<file path="config.mk">
export PLATFORM = asap7
export DESIGN_NAME = mux_scan_sequencer
export DESIGN_NICKNAME = d
export VERILOG_FILES = /design/src/rtl/mux_scan_sequencer.sv
export SDC_FILE = /design/constraint.sdc
export NUM_CORES = 1
export LEC_CHECK = 0
export ABC_AREA = 1
export BUFFER_PORTS_ARGS = -buffer_cell BUFx4_ASAP7_75t_R
export CORE_MARGIN = 1
export CORE_UTILIZATION = 41
export CORNER = TC
export CTS_BUF_LIST = BUFx8_ASAP7_75t_R BUFx16f_ASAP7_75t_R
export CTS_CLUSTER_SIZE = 14
export DETAILED_ROUTE_END_ITERATION = 8
export PLACE_DENSITY = 0.61
export SLEW_MARGIN = 20
export SYNTH_ARGS = -nofsm -noshare
export SYNTH_HDL_FRONTEND = slang
export SYNTH_SLANG_ARGS = --single-unit
</file>
<file path="constraint.sdc">
# times in ps, capacitances in fF
create_clock -name clk -period 470 [get_ports clk]
set_input_delay 94 -clock clk [delete_from_list [all_inputs] [get_ports clk]]
set_output_delay 94 -clock clk [all_outputs]
set_load 1 [all_outputs]
</file>
<file path="src/rtl/mux_scan_sequencer.sv">
// rtl/mux_scan_sequencer.sv - 4:1 mux scan sequencer with programmable settle/dwell and frame assembly
module mux_scan_sequencer #(
  parameter int SETTLE  = 1,
  parameter int DWELL_W = 8
) (
  input  logic               clk,
  input  logic               rst,
  input  logic               start,
  input  logic               cont,
  input  logic [3:0]         mask,
  input  logic [DWELL_W-1:0] dwell,
  input  logic               y_in,
  output logic [1:0]         sel,
  output logic               busy,
  output logic [3:0]         frame,
  output logic               frame_valid,
  output logic               err
);

  // One counter serves both the settle and the dwell phase, so it must hold
  // whichever range is larger (settle is at most 15).
  localparam int CW = (DWELL_W > 4) ? DWELL_W : 4;
  localparam logic [CW-1:0] SETTLE_LAST = (SETTLE > 0) ? CW'(SETTLE - 1) : '0;
  localparam logic          NO_SETTLE   = (SETTLE == 0);

  typedef enum logic [1:0] {
    S_IDLE   = 2'd0,
    S_SETTLE = 2'd1,
    S_DWELL  = 2'd2
  } state_t;

  state_t        state_q, state_n;
  logic [CW-1:0] cnt_q, cnt_n;
  logic [CW-1:0] dwell_q, dwell_n;
  logic [1:0]    ch_q, ch_n;
  logic [3:0]    mask_q, mask_n;
  logic [3:0]    buf_q, buf_n;
  logic [3:0]    buf_sampled;
  logic [1:0]    sel_n;
  logic          busy_n;
  logic [3:0]    frame_n;
  logic          fv_n;
  logic          err_n;
  logic          has_next;
  logic [1:0]    next_ch;
  logic [1:0]    first_ch_in;
  logic [1:0]    first_ch_q;
  logic [CW-1:0] dwell_in;

  // Index of the lowest enabled channel; callers guarantee m is non-zero.
  function automatic logic [1:0] lowest_bit(input logic [3:0] m);
    logic [1:0] r;
    r = 2'd0;
    for (int i = 3; i >= 0; i--) begin
      if (m[i]) r = 2'(i);
    end
    return r;
  endfunction

  // Index of the nearest enabled channel strictly above c.
  function automatic logic [1:0] next_above(input logic [3:0] m, input logic [1:0] c);
    logic [1:0] r;
    r = c;
    for (int i = 3; i >= 0; i--) begin
      if (m[i] && (i > int'(c))) r = 2'(i);
    end
    return r;
  endfunction

  // True when some enabled channel lies above c, i.e. the scan is not over.
  function automatic logic any_above(input logic [3:0] m, input logic [1:0] c);
    logic r;
    r = 1'b0;
    for (int i = 0; i < 4; i++) begin
      if (m[i] && (i > int'(c))) r = 1'b1;
    end
    return r;
  endfunction

  // Channel-walk helpers and the buffer with the current sample merged in.
  always_comb begin
    has_next       = any_above(mask_q, ch_q);
    next_ch        = next_above(mask_q, ch_q);
    first_ch_in    = lowest_bit(mask);
    first_ch_q     = lowest_bit(mask_q);
    dwell_in       = (dwell == '0) ? CW'(1) : CW'(dwell);
    buf_sampled    = buf_q;
    buf_sampled[ch_q] = y_in;
  end

  // Next-state and registered-output logic for the scan FSM.
  always_comb begin
    state_n = state_q;
    cnt_n   = cnt_q;
    dwell_n = dwell_q;
    ch_n    = ch_q;
    mask_n  = mask_q;
    buf_n   = buf_q;
    sel_n   = sel;
    busy_n  = busy;
    frame_n = frame;
    fv_n    = 1'b0;
    err_n   = 1'b0;

    case (state_q)
      S_IDLE: begin
        if (start) begin
          if (mask != 4'b0000) begin
            mask_n  = mask;
            dwell_n = dwell_in;
            buf_n   = 4'b0000;
            ch_n    = first_ch_in;
            sel_n   = first_ch_in;
            busy_n  = 1'b1;
            cnt_n   = '0;
            state_n = NO_SETTLE ? S_DWELL : S_SETTLE;
          end else begin
            err_n = 1'b1;
          end
        end
      end

      S_SETTLE: begin
        if (cnt_q == SETTLE_LAST) begin
          cnt_n   = '0;
          state_n = S_DWELL;
        end else begin
          cnt_n = cnt_q + CW'(1);
        end
      end

      S_DWELL: begin
        if (cnt_q == (dwell_q - CW'(1))) begin
          cnt_n = '0;
          buf_n = buf_sampled;
          if (has_next) begin
            ch_n    = next_ch;
            sel_n   = next_ch;
            state_n = NO_SETTLE ? S_DWELL : S_SETTLE;
          end else begin
            frame_n = buf_sampled;
            fv_n    = 1'b1;
            if (cont) begin
              // Back-to-back restart: the first channel of the next scan
              // begins while frame_valid is high, with no idle gap.
              buf_n   = 4'b0000;
              ch_n    = first_ch_q;
              sel_n   = first_ch_q;
              state_n = NO_SETTLE ? S_DWELL : S_SETTLE;
            end else begin
              ch_n    = 2'd0;
              sel_n   = 2'd0;
              busy_n  = 1'b0;
              state_n = S_IDLE;
            end
          end
        end else begin
          cnt_n = cnt_q + CW'(1);
        end
      end

      default: begin
        state_n = S_IDLE;
      end
    endcase
  end

  // State and datapath registers; reset aborts any scan and clears the frame.
  always_ff @(posedge clk) begin
    if (rst) begin
      state_q     <= S_IDLE;
      cnt_q       <= '0;
      dwell_q     <= '0;
      ch_q        <= 2'd0;
      mask_q      <= 4'b0000;
      buf_q       <= 4'b0000;
      sel         <= 2'd0;
      busy        <= 1'b0;
      frame       <= 4'b0000;
      frame_valid <= 1'b0;
      err         <= 1'b0;
    end else begin
      state_q     <= state_n;
      cnt_q       <= cnt_n;
      dwell_q     <= dwell_n;
      ch_q        <= ch_n;
      mask_q      <= mask_n;
      buf_q       <= buf_n;
      sel         <= sel_n;
      busy        <= busy_n;
      frame       <= frame_n;
      frame_valid <= fv_n;
      err         <= err_n;
    end
  end

endmodule

</file>
== Word-level counts from Yosys, hierarchy flattened ==
Index checks and enable logic that the tools add are counted.
Cells by class
  order comparisons: 5
  $add $sub $neg: 2
  muxes and demuxes: 50
  reductions and logical operators: 19
  equal/unequal tests: 10
  bitwise operators: 5
Operators by type and width (count)
  2-to-1 mux 2 bit: 20
  2-to-1 mux 8 bit: 5
  case mux 8 bit (3 select lines): 1
  2-to-1 mux 4 bit: 5
  logical NOT 8 bit: 2
  2-to-1 mux 1 bit: 13
  != test 2 bit (second input constant): 6
  AND reduction 3 bit: 3
  adder 8 x 1 -> 8 bit (second input constant): 1
  == test 8 bit: 1
  case mux 4 bit (2 select lines): 1
  AND reduction 4 bit: 2
  subtractor 8 x 1 -> 8 bit (second input constant): 1
  != test 6 bit (second input constant): 1
  case mux 2 bit (3 select lines): 1
  AND reduction 6 bit: 1
  OR reduction 3 bit: 2
  inverter 1 bit: 5
  AND reduction 5 bit: 1
  bitwise mux 4 bit: 1
  > comparator 2 bit (first input constant): 2
  logical AND 1 bit: 4
  case mux 2 bit (2 select lines): 1
  nonzero test 4 bit: 1
  other kinds (10): 10
Word-level totals
  output and inout bits: 9
  logic and storage cells: 101
  register bits: 35
  bits of input ports: 17

== Longest topological paths before layout ==
Gate-level depths: netlist of run 1.
  word-level depth: 9
  depth in mapped cells: 12
  depth with buffers taken out: 12

== Least setup slack after synthesis of run 1 ==
OpenSTA, ideal clock, no wires.
  path type: reg-to-reg
  from: reg dwell_q[0]
  to: reg cnt_q[0]
  cell stages (with the launch flop): 10
  data arrival time: 308.2 ps
  buffers on the path: 0
  path slack: 141.7 ps
  required time: 449.9 ps
  cells stage by stage: DFFHQNx1 NAND2x2 NOR2x2 NAND2x2 INVx2 OA21x2 OAI21x1 NOR3x2 OAI21x1 OA21x2
Between the ends
  word-level cells in the longest chain between the ends: 4
Ends and longest elaborated chain
  start: declaration: RTL line 34  | logic [CW-1:0] dwell_q, dwell_n;
  start signal: assignment: RTL line 185  | dwell_q <= dwell_n;
  subtractor 8 x 1 -> 8 bit: RTL line 133  | if (cnt_q == (dwell_q - CW'(1))) begin
  == test 8 bit: RTL line 133
  2-to-1 mux 8 bit: RTL line 133
  case mux 8 bit (3 select lines): RTL line 105  | case (state_q)
  end signal: assignment: RTL line 184  | cnt_q <= cnt_n;
  end: declaration: RTL line 33  | logic [CW-1:0] cnt_q, cnt_n;
No other way between the ends.
A chain may end at the register's enable or synchronous reset.

== Worst setup path after layout of run 1 ==
  from: reg dwell_q[0]
  to: reg state_q[0]
Between the ends
  word-level cells in the longest chain between the ends: 4
Ends and longest elaborated chain
  subtractor 8 x 1 -> 8 bit: RTL line 133
  == test 8 bit: RTL line 133
  != test 2 bit (no source line)
  AND reduction 4 bit (no source line)
  end signal: assignment: RTL line 183  | state_q <= state_n;
  end: declaration: RTL line 32  | state_t state_q, state_n;
No other way between the ends.

==> reports/qor.csv, run 1 <==
stage,metric,value,unit
route,via count,2238,
finish,share of cells above drive strength 1,28.7,%
hold_path,Hold Crit Class,flip-flop to flip-flop,
clock_network,clk root buf,BUFx8,
floorplanning,CORE AREA,79.9,µm²
place,placed cell count,368,
timing,worst-case clock skew,2.18,ps
timing,setup TNS,0,ps
place,# port buffers,25,
clock_network,cts repair resizes,0,
floorplanning,chip width,11.0,µm
logic_synthesis,"Distinct cells, synth",26,
timing,RSZ-0062 raised after global routing,false,
clock_network,Num CTS Buffers,5,
clock_network,Bufs on Longest Clock Path,2,
floorplanning,FP Rows,33,
worst_setup_path,CP required,506,ps
place,gpl congestion,0.520,
timing,count of pins over their slew limit,0,
worst_setup_path,worst r2r path cells,10,
grt,grt total ovfl,0,
route,DRT antenna net count,0,
grt,Global Route Usage Sum,6.35,%
finish,Final Net Count,326,
route,drt total wl,584,µm
clock_network,worst skew pair latency,47,ps
clock_network,Setup Buffers After CTS,0,
timing,post-layout minimum cycle time,350,ps
timing,highest clock rate,2.86,GHz
logic_synthesis,Mean Syn Cell Area,0.118,µm²
grt,largest net degree at the start of global routing,21,
finish,"commonest non-fill, non-tap cell in the layout",INVx1,
worst_setup_path,crit path kind,flip-flop to flip-flop,
route,DR WL/cell,1.55,µm
power_and_ir_drop,Power Density,10500,nW/µm²
clock_network,"CTS clk-pin slew, worst paths",15,ps
clock_network,# clock sinks,35,
logic_synthesis,Seq cells post-synth,35,
worst_setup_path,Worst Setup End Kind,flip-flop,
logic_synthesis,Mapped Area,33.4,µm²
finish,most frequent cells in the layout,"47 x INVx1, 38 x NAND2x1, 35 x DFFHQNx1",
worst_setup_path,WP data arrival,386,ps
finish,"non-filler cells, final",376,
hold_path,hold path cells,3,
route,Iter 0 DRT Violations,46,
floorplanning,IO Pins,26,
timing,Worst Max-Slew Pin Slew,178,ps
clock_network,CTS tree,done,
route,drc violations,0,
power_and_ir_drop,Switch Pwr,171,µW
power_and_ir_drop,Pleak,0.0333,µW
worst_setup_path,"Max FO, Critical Path",8,
timing,Rel. slew slack,44.3,%
grt,first-pass GRT wire length,988,µm
clock_network,hold_buf cts,0,
worst_setup_path,startpoint types,flip-flop,
floorplanning,Die Area,122,µm²
finish,final core utilization,48.1,%
route,iteration count of the initial detailed-routing pass,3,
floorplanning,Starting Density,41.9,%
flow_run,MaxCap Viol Count,0,
logic_synthesis,"Net Count, Synth",301,
clock_network,H-tree Lvls,2,
timing,final worst-path cycle share,74.5,%
power_and_ir_drop,Comb power frac,50.7,%
route,Vias/cell,5.95,
logic_synthesis,sequential-to-total area share from yosys stat,30.5,%
power_and_ir_drop,share of power burned in registers,32.4,%
power_and_ir_drop,VDD IR-drop max,0.00202,V
power_and_ir_drop,clock share of power,17.0,%
finish,Inserted Diodes,0,
place,Final HPWL DP,467,µm
power_and_ir_drop,Sw Share,42.5,%
outcome,status,"complete, no violations",
timing,final setup violation count,0,
logic_synthesis,Mapped Cells,284,
floorplanning,Die H,11.0,µm
grt,vias in the first global route,2239,
power_and_ir_drop,cell internal pwr,231,µW
timing,Final Hold Vio Count,0,
finish,Syn-to-layout area delta,14.9,%
logic_synthesis,yosys warns,1,
-- power by group through the flow --
stage	registers [µW]	clock network (µW)	logic (µW)
after floorplan	131	0	182
after global placement	133	0	204
after detailed placement	133	0	205
after CTS	130	69.6	205
after global routing	131	72.6	215
final	130	68.3	204
-- routing by layer --
metal  GRT usage [%]  routed length, µm  vias up
M4              1.97                 32       21
M2              12.7                220     1187
M6                 0                  0        0
M3              13.4                303       68
M5              2.76                 27        0
M1                 -                  -      962
M7                 0                  0        -
-- final timing paths --
kind	slack [ps]	start	to
max reg2reg	120	dwell_q[0]	state_q[0]
min reg2reg	66	buf_q[3]	buf_q[3]
max	120	dwell_q[0]	state_q[0]
min	66	buf_q[3]	buf_q[3]
-- area by class of cell --
type,count,area (µm²)
inverters,46,2.03
clock buffers,5,0.875
flip-flops and latches,35,10.2
repair buffers,25,2.55
clock inverters,3,0.146
well taps,66,1.92
multi-input cells,196,20.7
fillers,453,41.5
-- cell usage after synthesis --
master | number | area share (%)
INVx1 | 45 | 5.9
NAND2x1 | 38 | 9.9
DFFHQNx1 | 35 | 31
NOR2x1 | 24 | 6.3
OA21x2 | 23 | 7.0
OAI21x1 | 22 | 7.7
AOI21x1 | 20 | 7.0
AND3x1 | 11 | 2.9
AND2x2 | 10 | 2.6
AO21x1 | 10 | 2.6
XOR2x2 | 9 | 4.3
BUFx2 | 7 | 1.5
NAND2x2 | 5 | 2.2
OA211x2 | 5 | 1.7
OR3x1 | 4 | 1.0
NOR2x2 | 3 | 1.3
NAND3x1 | 2 | 0.96
NOR3x1 | 2 | 0.96
OR4x1 | 2 | 0.61
AND4x1 | 1 | 0.31
AOI22x1 | 1 | 0.44
INVx2 | 1 | 0.17
NOR3x2 | 1 | 0.87
OR2x2 | 1 | 0.26
OR5x1 | 1 | 0.35
XOR2x1 | 1 | 0.52
-- logic make-up after synthesis --
kind of cell,count (synthesis),share of synthesized area (%)
and+or+nand+nor,105,30.6
DFF,35,30.5
AOI/OAI and AO/OA,81,26.5
buffers and inverters,53,7.59
xor gates and xnor gates,10,4.84
-- metrics by stage --
stage / hold slack (ps) / area (µm²) / worst slack (ps) / total power [µW]
detailed placement: 65.9 / 37.4 / 117 / 338
global placement: 65.8 / 37.4 / 119 / 337
global route: 69.7 / 38.4 / 104 / 419
finish: 65.8 / 38.4 / 120 / 402
CTS: 66.2 / 38.4 / 119 / 405
floorplan: 61.9 / 33.4 / 142 / 313
-- critical path, cell delays in order (launching register included) --
cell and delay [ps]:
DFFHQNx1 68, NAND2x2 37, NOR2x2 26, NAND2x2 17, INVx2 13, OA21x2 25, OAI21x1 24, NOR3x2 31
OAI21x1 53, OAI21x1 26, NOR2x2 15
-- sequential cells by signal, summed over array words and instances, names as in the netlist --
register / flops
ch_q: 2
cnt_q: 8
frame_valid: 1
state_q: 2
dwell_q: 8
busy: 1
frame: 4
buf_q: 4
err: 1
mask_q: 4
(Power assumes the default switching activity.)
==> run 2: changes to the inputs <==
--- a/config.mk
+++ b/config.mk
@@ -13,7 +13,7 @@
 export CTS_BUF_LIST = BUFx8_ASAP7_75t_R BUFx16f_ASAP7_75t_R
 export CTS_CLUSTER_SIZE = 14
 export DETAILED_ROUTE_END_ITERATION = 8
-export PLACE_DENSITY = 0.61
+export PLACE_DENSITY = 0.63
 export SLEW_MARGIN = 20
 export SYNTH_ARGS = -nofsm -noshare
 export SYNTH_HDL_FRONTEND = slang
==> constraint.sdc (replaced) <==
# times in ps, capacitances in fF
create_clock -name clk -period 310 [get_ports clk]
set_input_delay 62 -clock clk [delete_from_list [all_inputs] [get_ports clk]]
set_output_delay 62 -clock clk [all_outputs]
set_load 1 [all_outputs]
==> reports/qor.csv, run 2 (synthesis gave the netlist of run 1 again) <==
stage,metric,value,unit
hold_path,Worst Hold Endpoint,dwell_q[3],
worst_setup_path,Crit path largest cell delay,60,ps
grt,first-pass GRT wire length,982,µm
power_and_ir_drop,Power Density,16100,nW/µm²
floorplanning,IO Pins,26,
route,drt total wl,582,µm
outcome,status,"complete, no violations",
timing,RSZ-0062 raised after global routing,true,
route,iteration count of the initial detailed-routing pass,3,
timing,worst-case clock skew,2.08,ps
worst_setup_path,CP required,344,ps
grt,M4 Use GR,2.07,%
route,via count,2340,
hold_path,hold path cells,2,
floorplanning,FP Rows,33,
worst_setup_path,WP data arrival,343,ps
power_and_ir_drop,Pleak,0.0387,µW
clock_network,Num CTS Buffers,5,
worst_setup_path,"Max FO, Critical Path",8,
timing,final setup violation count,0,
clock_network,Bufs on Longest Clock Path,2,
worst_setup_path,startpoint types,flip-flop,
floorplanning,Die H,11.0,µm
worst_setup_path,Slowest cell on crit path,DFFHQNx1,
route,DR WL/cell,1.45,µm
worst_setup_path,crit path kind,flip-flop to flip-flop,
timing,highest clock rate,3.24,GHz
finish,"commonest non-fill, non-tap cell in the layout",INVx1,
place,# port buffers,25,
clock_network,H-tree Lvls,2,
clock_network,CTS tree,done,
timing,count of pins over their slew limit,0,
timing,post-layout minimum cycle time,309,ps
clock_network,clk root buf,BUFx8,
worst_setup_path,Critical path buffers and inverters,2,
worst_setup_path,critical path cell sequence,NAND2x2 -> NOR2x2 -> NAND2x2 -> INVx2 -> OA21x2 -> OAI21x1 -> NOR3x2 -> BUFx3 -> NOR2x2 -> OAI21x1 -> AOI21x1,
worst_setup_path,Reg-to-Reg Start,dwell_q[1],
route,DRT antenna net count,0,
finish,fill count,443,
floorplanning,CORE AREA,79.9,µm²
route,drc violations,0,
finish,final core utilization,52.0,%
hold_path,HP Start,dwell[3],
finish,most frequent cells in the layout,"44 x INVx1, 35 x DFFHQNx1, 33 x NAND2x1",
floorplanning,Starting Density,41.9,%
clock_network,hold_buf cts,0,
finish,Inserted Diodes,0,
hold_path,Hold Crit Class,primary input to flip-flop,
flow_run,MaxCap Viol Count,0,
worst_setup_path,R2R setup slack,1,ps
grt,M2 usage,12.8,%
worst_setup_path,Worst Setup End Kind,flip-flop,
clock_network,worst skew pair latency,47,ps
timing,setup TNS,0,ps
finish,biggest regs,"cnt_q (8), dwell_q (8)",
clock_network,"CTS clk-pin slew, worst paths",15,ps
finish,Syn-to-layout area delta,24.2,%
power_and_ir_drop,VDD IR-drop max,0.00402,V
place,Final HPWL DP,473,µm
route,Vias/cell,5.82,
timing,final worst-path cycle share,99.7,%
finish,Multi-input gate area,21.2,µm²
timing,WHS,46.4,ps
clock_network,# clock sinks,35,
finish,"non-filler cells, final",402,
finish,share of cells above drive strength 1,37.2,%
grt,Global Route Usage Sum,6.24,%
route,Iter 0 DRT Violations,45,
timing,Worst Max-Slew Pin Slew,86.7,ps
finish,Final Net Count,353,
worst_setup_path,crit-path leading delay family,simple AND/OR/NAND/NOR gates,
timing,Rel. slew slack,72.9,%
grt,vias in the first global route,2272,
grt,Top Usage Layer GRT,M3,
grt,M3 Use GR,13.2,%
timing,Final Hold Vio Count,0,
grt,largest net degree at the start of global routing,21,
worst_setup_path,reg2reg end,buf_q[1],
floorplanning,Die Area,122,µm²
place,gpl congestion,0.533,
worst_setup_path,worst r2r path cells,11,
floorplanning,chip width,11.0,µm
finish,Sequential cell area,10.2,µm²
grt,grt total ovfl,0,
place,placed cell count,393,
## run 2: power breakdown
| group | internal [µW] | total (µW) | switching, µW |
|---|---|---|---|
| Clock | 66.4 | 113 | 46.3 |
| Sequential | 173 | 192 | 18.9 |
| Combinational | 156 | 363 | 207 |
| Total | 395 | 668 | 272 |
## run 2: what timing repair did
| item | 4_1_cts | 5_1_grt |
|---|---|---|
| setup buffers | 1 | 1 |
| pin swaps | 16 | 21 |
| resized for setup | 2 | 8 |
| setup endpoints to repair | 8 | 19 |
## run 2: per-layer routing
layer  wire length (µm)  share of wire (%)
M5                   19                3.3
M6                    0                  0
M3                  300                 52
M2                  227                 39
M4                   35                6.0
M7                    0                  0
## run 2: final cells by class
cell class,count,area share [%]
Sequential cell,35,24.6
Inverter,46,4.91
Timing Repair Buffer,52,12.1
Clock inverter,1,0.140
Tap cell,66,4.63
Clock buffer,6,2.53
Multi-Input combinational cell,196,51.1
## run 2: through the flow
stage,setup WS (ps),power [µW],cell area [µm²]
global route,-14.1,691,41.5
global placement,0.120,550,39.6
floorplan,-18.3,475,33.4
CTS,-1.78,664,40.9
detailed placement,-5.84,551,39.6
finish,1.07,668,41.5
## run 2: worst max path at each step
stage	startpoint	end	slack [ps]	cells after the start
finish	dwell_q[1]	buf_q[1]	1	11
global route	dwell_q[1]	ch_q[0]	-14	12
global placement	dwell_q[1]	buf_q[3]	0.1	11
floorplan	dwell_q[0]	cnt_q[0]	-18	9
CTS	dwell_q[1]	buf_q[2]	-2	11
detailed placement	dwell_q[1]	buf_q[2]	-6	11
==> run 3: changes to the inputs <==
--- a/config.mk
+++ b/config.mk
@@ -7,13 +7,14 @@
 export LEC_CHECK = 0
 export ABC_AREA = 1
 export BUFFER_PORTS_ARGS = -buffer_cell BUFx4_ASAP7_75t_R
-export CORE_MARGIN = 1
-export CORE_UTILIZATION = 41
+export CELL_PAD_IN_SITES_DETAIL_PLACEMENT = 0
+export CELL_PAD_IN_SITES_GLOBAL_PLACEMENT = 2
+export CORE_UTILIZATION = 34
 export CORNER = TC
 export CTS_BUF_LIST = BUFx8_ASAP7_75t_R BUFx16f_ASAP7_75t_R
 export CTS_CLUSTER_SIZE = 14
 export DETAILED_ROUTE_END_ITERATION = 8
-export PLACE_DENSITY = 0.63
+export PLACE_DENSITY = 0.74
 export SLEW_MARGIN = 20
 export SYNTH_ARGS = -nofsm -noshare
 export SYNTH_HDL_FRONTEND = slang
==> reports/qor.csv, run 3 (synthesis gave the netlist of run 1 again) <==
stage,metric,value,unit
outcome,status,"complete, no violations",
worst_setup_path,reg2reg end,cnt_q[7],
timing,final worst-path cycle share,98.9,%
place,Final HPWL DP,511,µm
clock_network,hold_buf cts,0,
route,iteration count of the initial detailed-routing pass,2,
clock_network,"CTS clk-pin slew, worst paths",15,ps
timing,worst-case clock skew,2.02,ps
timing,Final Hold Vio Count,0,
clock_network,worst skew pair latency,47,ps
finish,most frequent cells in the layout,"47 x INVx1, 38 x NAND2x1, 35 x DFFHQNx1",
timing,highest clock rate,3.26,GHz
grt,largest net degree at the start of global routing,21,
clock_network,H-tree Lvls,2,
finish,Syn-to-layout area delta,22.4,%
finish,Final Net Count,350,
hold_path,HP Start,dwell[6],
place,# port buffers,25,
clock_network,Num CTS Buffers,5,
floorplanning,Starting Density,34.8,%
worst_setup_path,crit path to,cnt_q[7],
floorplanning,IO Pins,26,
worst_setup_path,CP required,343,ps
timing,post-layout minimum cycle time,307,ps
hold_path,Hold Crit Class,primary input to flip-flop,
timing,Worst Max-Slew Pin Slew,85.5,ps
floorplanning,Die Area,142,µm²
place,gpl congestion,0.523,
timing,final setup violation count,0,
finish,"non-filler cells, final",406,
clock_network,Bufs on Longest Clock Path,2,
grt,grt total ovfl,0,
power_and_ir_drop,VDD IR-drop max,0.00376,V
timing,Rel. slew slack,73.3,%
floorplanning,FP Rows,36,
floorplanning,Die H,11.9,µm
power_and_ir_drop,total power,657,µW
place,placed cell count,397,
route,drt total wl,637,µm
finish,Inserted Diodes,0,
timing,RSZ-0062 raised after global routing,true,
power_and_ir_drop,Power Density,16100,nW/µm²
route,M2 wire length,253,µm
grt,vias in the first global route,2384,
worst_setup_path,R2R setup slack,3,ps
floorplanning,CORE AREA,96.1,µm²
route,Vias/cell,5.77,
clock_network,# clock sinks,35,
worst_setup_path,startpoint types,flip-flop,
route,routed wl M4,31,µm
grt,Global Route Usage Sum,6.07,%
worst_setup_path,"Max FO, Critical Path",8,
route,Iter 0 DRT Violations,15,
worst_setup_path,Reg-to-Reg Start,dwell_q[1],
clock_network,CTS tree,done,
route,DR WL/cell,1.57,µm
route,DRT antenna net count,0,
route,drc violations,0,
flow_run,MaxCap Viol Count,0,
worst_setup_path,crit path from,dwell_q[1],
timing,count of pins over their slew limit,0,
route,WL M3,336,µm
grt,first-pass GRT wire length,1.08,mm
worst_setup_path,worst r2r path cells,11,
finish,"commonest non-fill, non-tap cell in the layout",INVx1,
worst_setup_path,WP data arrival,339,ps
finish,biggest regs,"cnt_q (8), dwell_q (8)",
power_and_ir_drop,Pleak,0.0373,µW
floorplanning,chip width,11.9,µm
worst_setup_path,Worst Setup End Kind,flip-flop,
worst_setup_path,crit path kind,flip-flop to flip-flop,
finish,share of cells above drive strength 1,34.1,%
route,via count,2343,
clock_network,clk root buf,BUFx8,
[run 3: worst min path at each step]
stage | slack, ps | to | cells past startpoint
2_1_floorplan | 62 | buf_q[1] | 3
5_1_grt | 45 | dwell_q[6] | 2
6_report | 47 | dwell_q[6] | 2
4_1_cts | 46 | dwell_q[6] | 2
3_3_place_gp | 64 | busy | 3
3_5_place_dp | 65 | busy | 3
[run 3: routing by layer]
metal  vias up  part of all wire (%)  track usage (%)
M7           -                     0                0
M6           0                     0                0
M5           0                   2.7             1.71
M4          15                   4.9             1.74
M3          63                    53             13.3
M2        1255                    40             12.5
M1        1010                     -                -
[run 3: timing repair]
action,4_1_cts,5_1_grt
pin swaps,0,10
gates resized for setup,1,1
endpoints found under the setup margin,4,19
setup buffers,0,1
[run 3: stage by stage]
| stage | setup WS (ps) | TNS, ps | area [µm²] | hold slack (ps) | utilization, % |
|---|---|---|---|---|---|
| after global routing | -8.73 | -112 | 40.9 | 45.3 | 42.6 |
| after floorplan | -18.3 | -145 | 33.4 | 61.9 | - |
| final | 3.45 | 0 | 40.9 | 46.8 | 42.6 |
| after CTS | 0.755 | 0 | 40.8 | 46.2 | 42.5 |
| after detailed placement | -6.93 | -38.0 | 39.7 | 65.1 | 41.3 |
| after global placement | -3.61 | -14.1 | 39.7 | 64.1 | 41.3 |
[run 3: layout make-up]
type | count | area (µm²)
multi-input cells | 196 | 20.7
clock buffers | 5 | 0.875
repair buffers | 49 | 4.83
clock inverters | 3 | 0.146
fillers | 533 | 55.1
flip-flops and latches | 35 | 10.2
well taps | 72 | 2.10
inverters | 46 | 2.03
[run 3: worst max-delay path: stages, from the launching register on]
cell and delay (ps):
DFFHQNx1 61, NAND2x2 28, NOR2x2 22, NAND2x2 17
INVx2 12, OA21x2 25, OAI21x1 24, NOR3x2 30
OAI21x1 20, BUFx6f 26, NAND2x1 11, AOI21x1 14
[run 3: report_power, final]
part	internal, µW	switching, µW
logic	157	204
clock network	56.9	48.2
registers	173	17.6
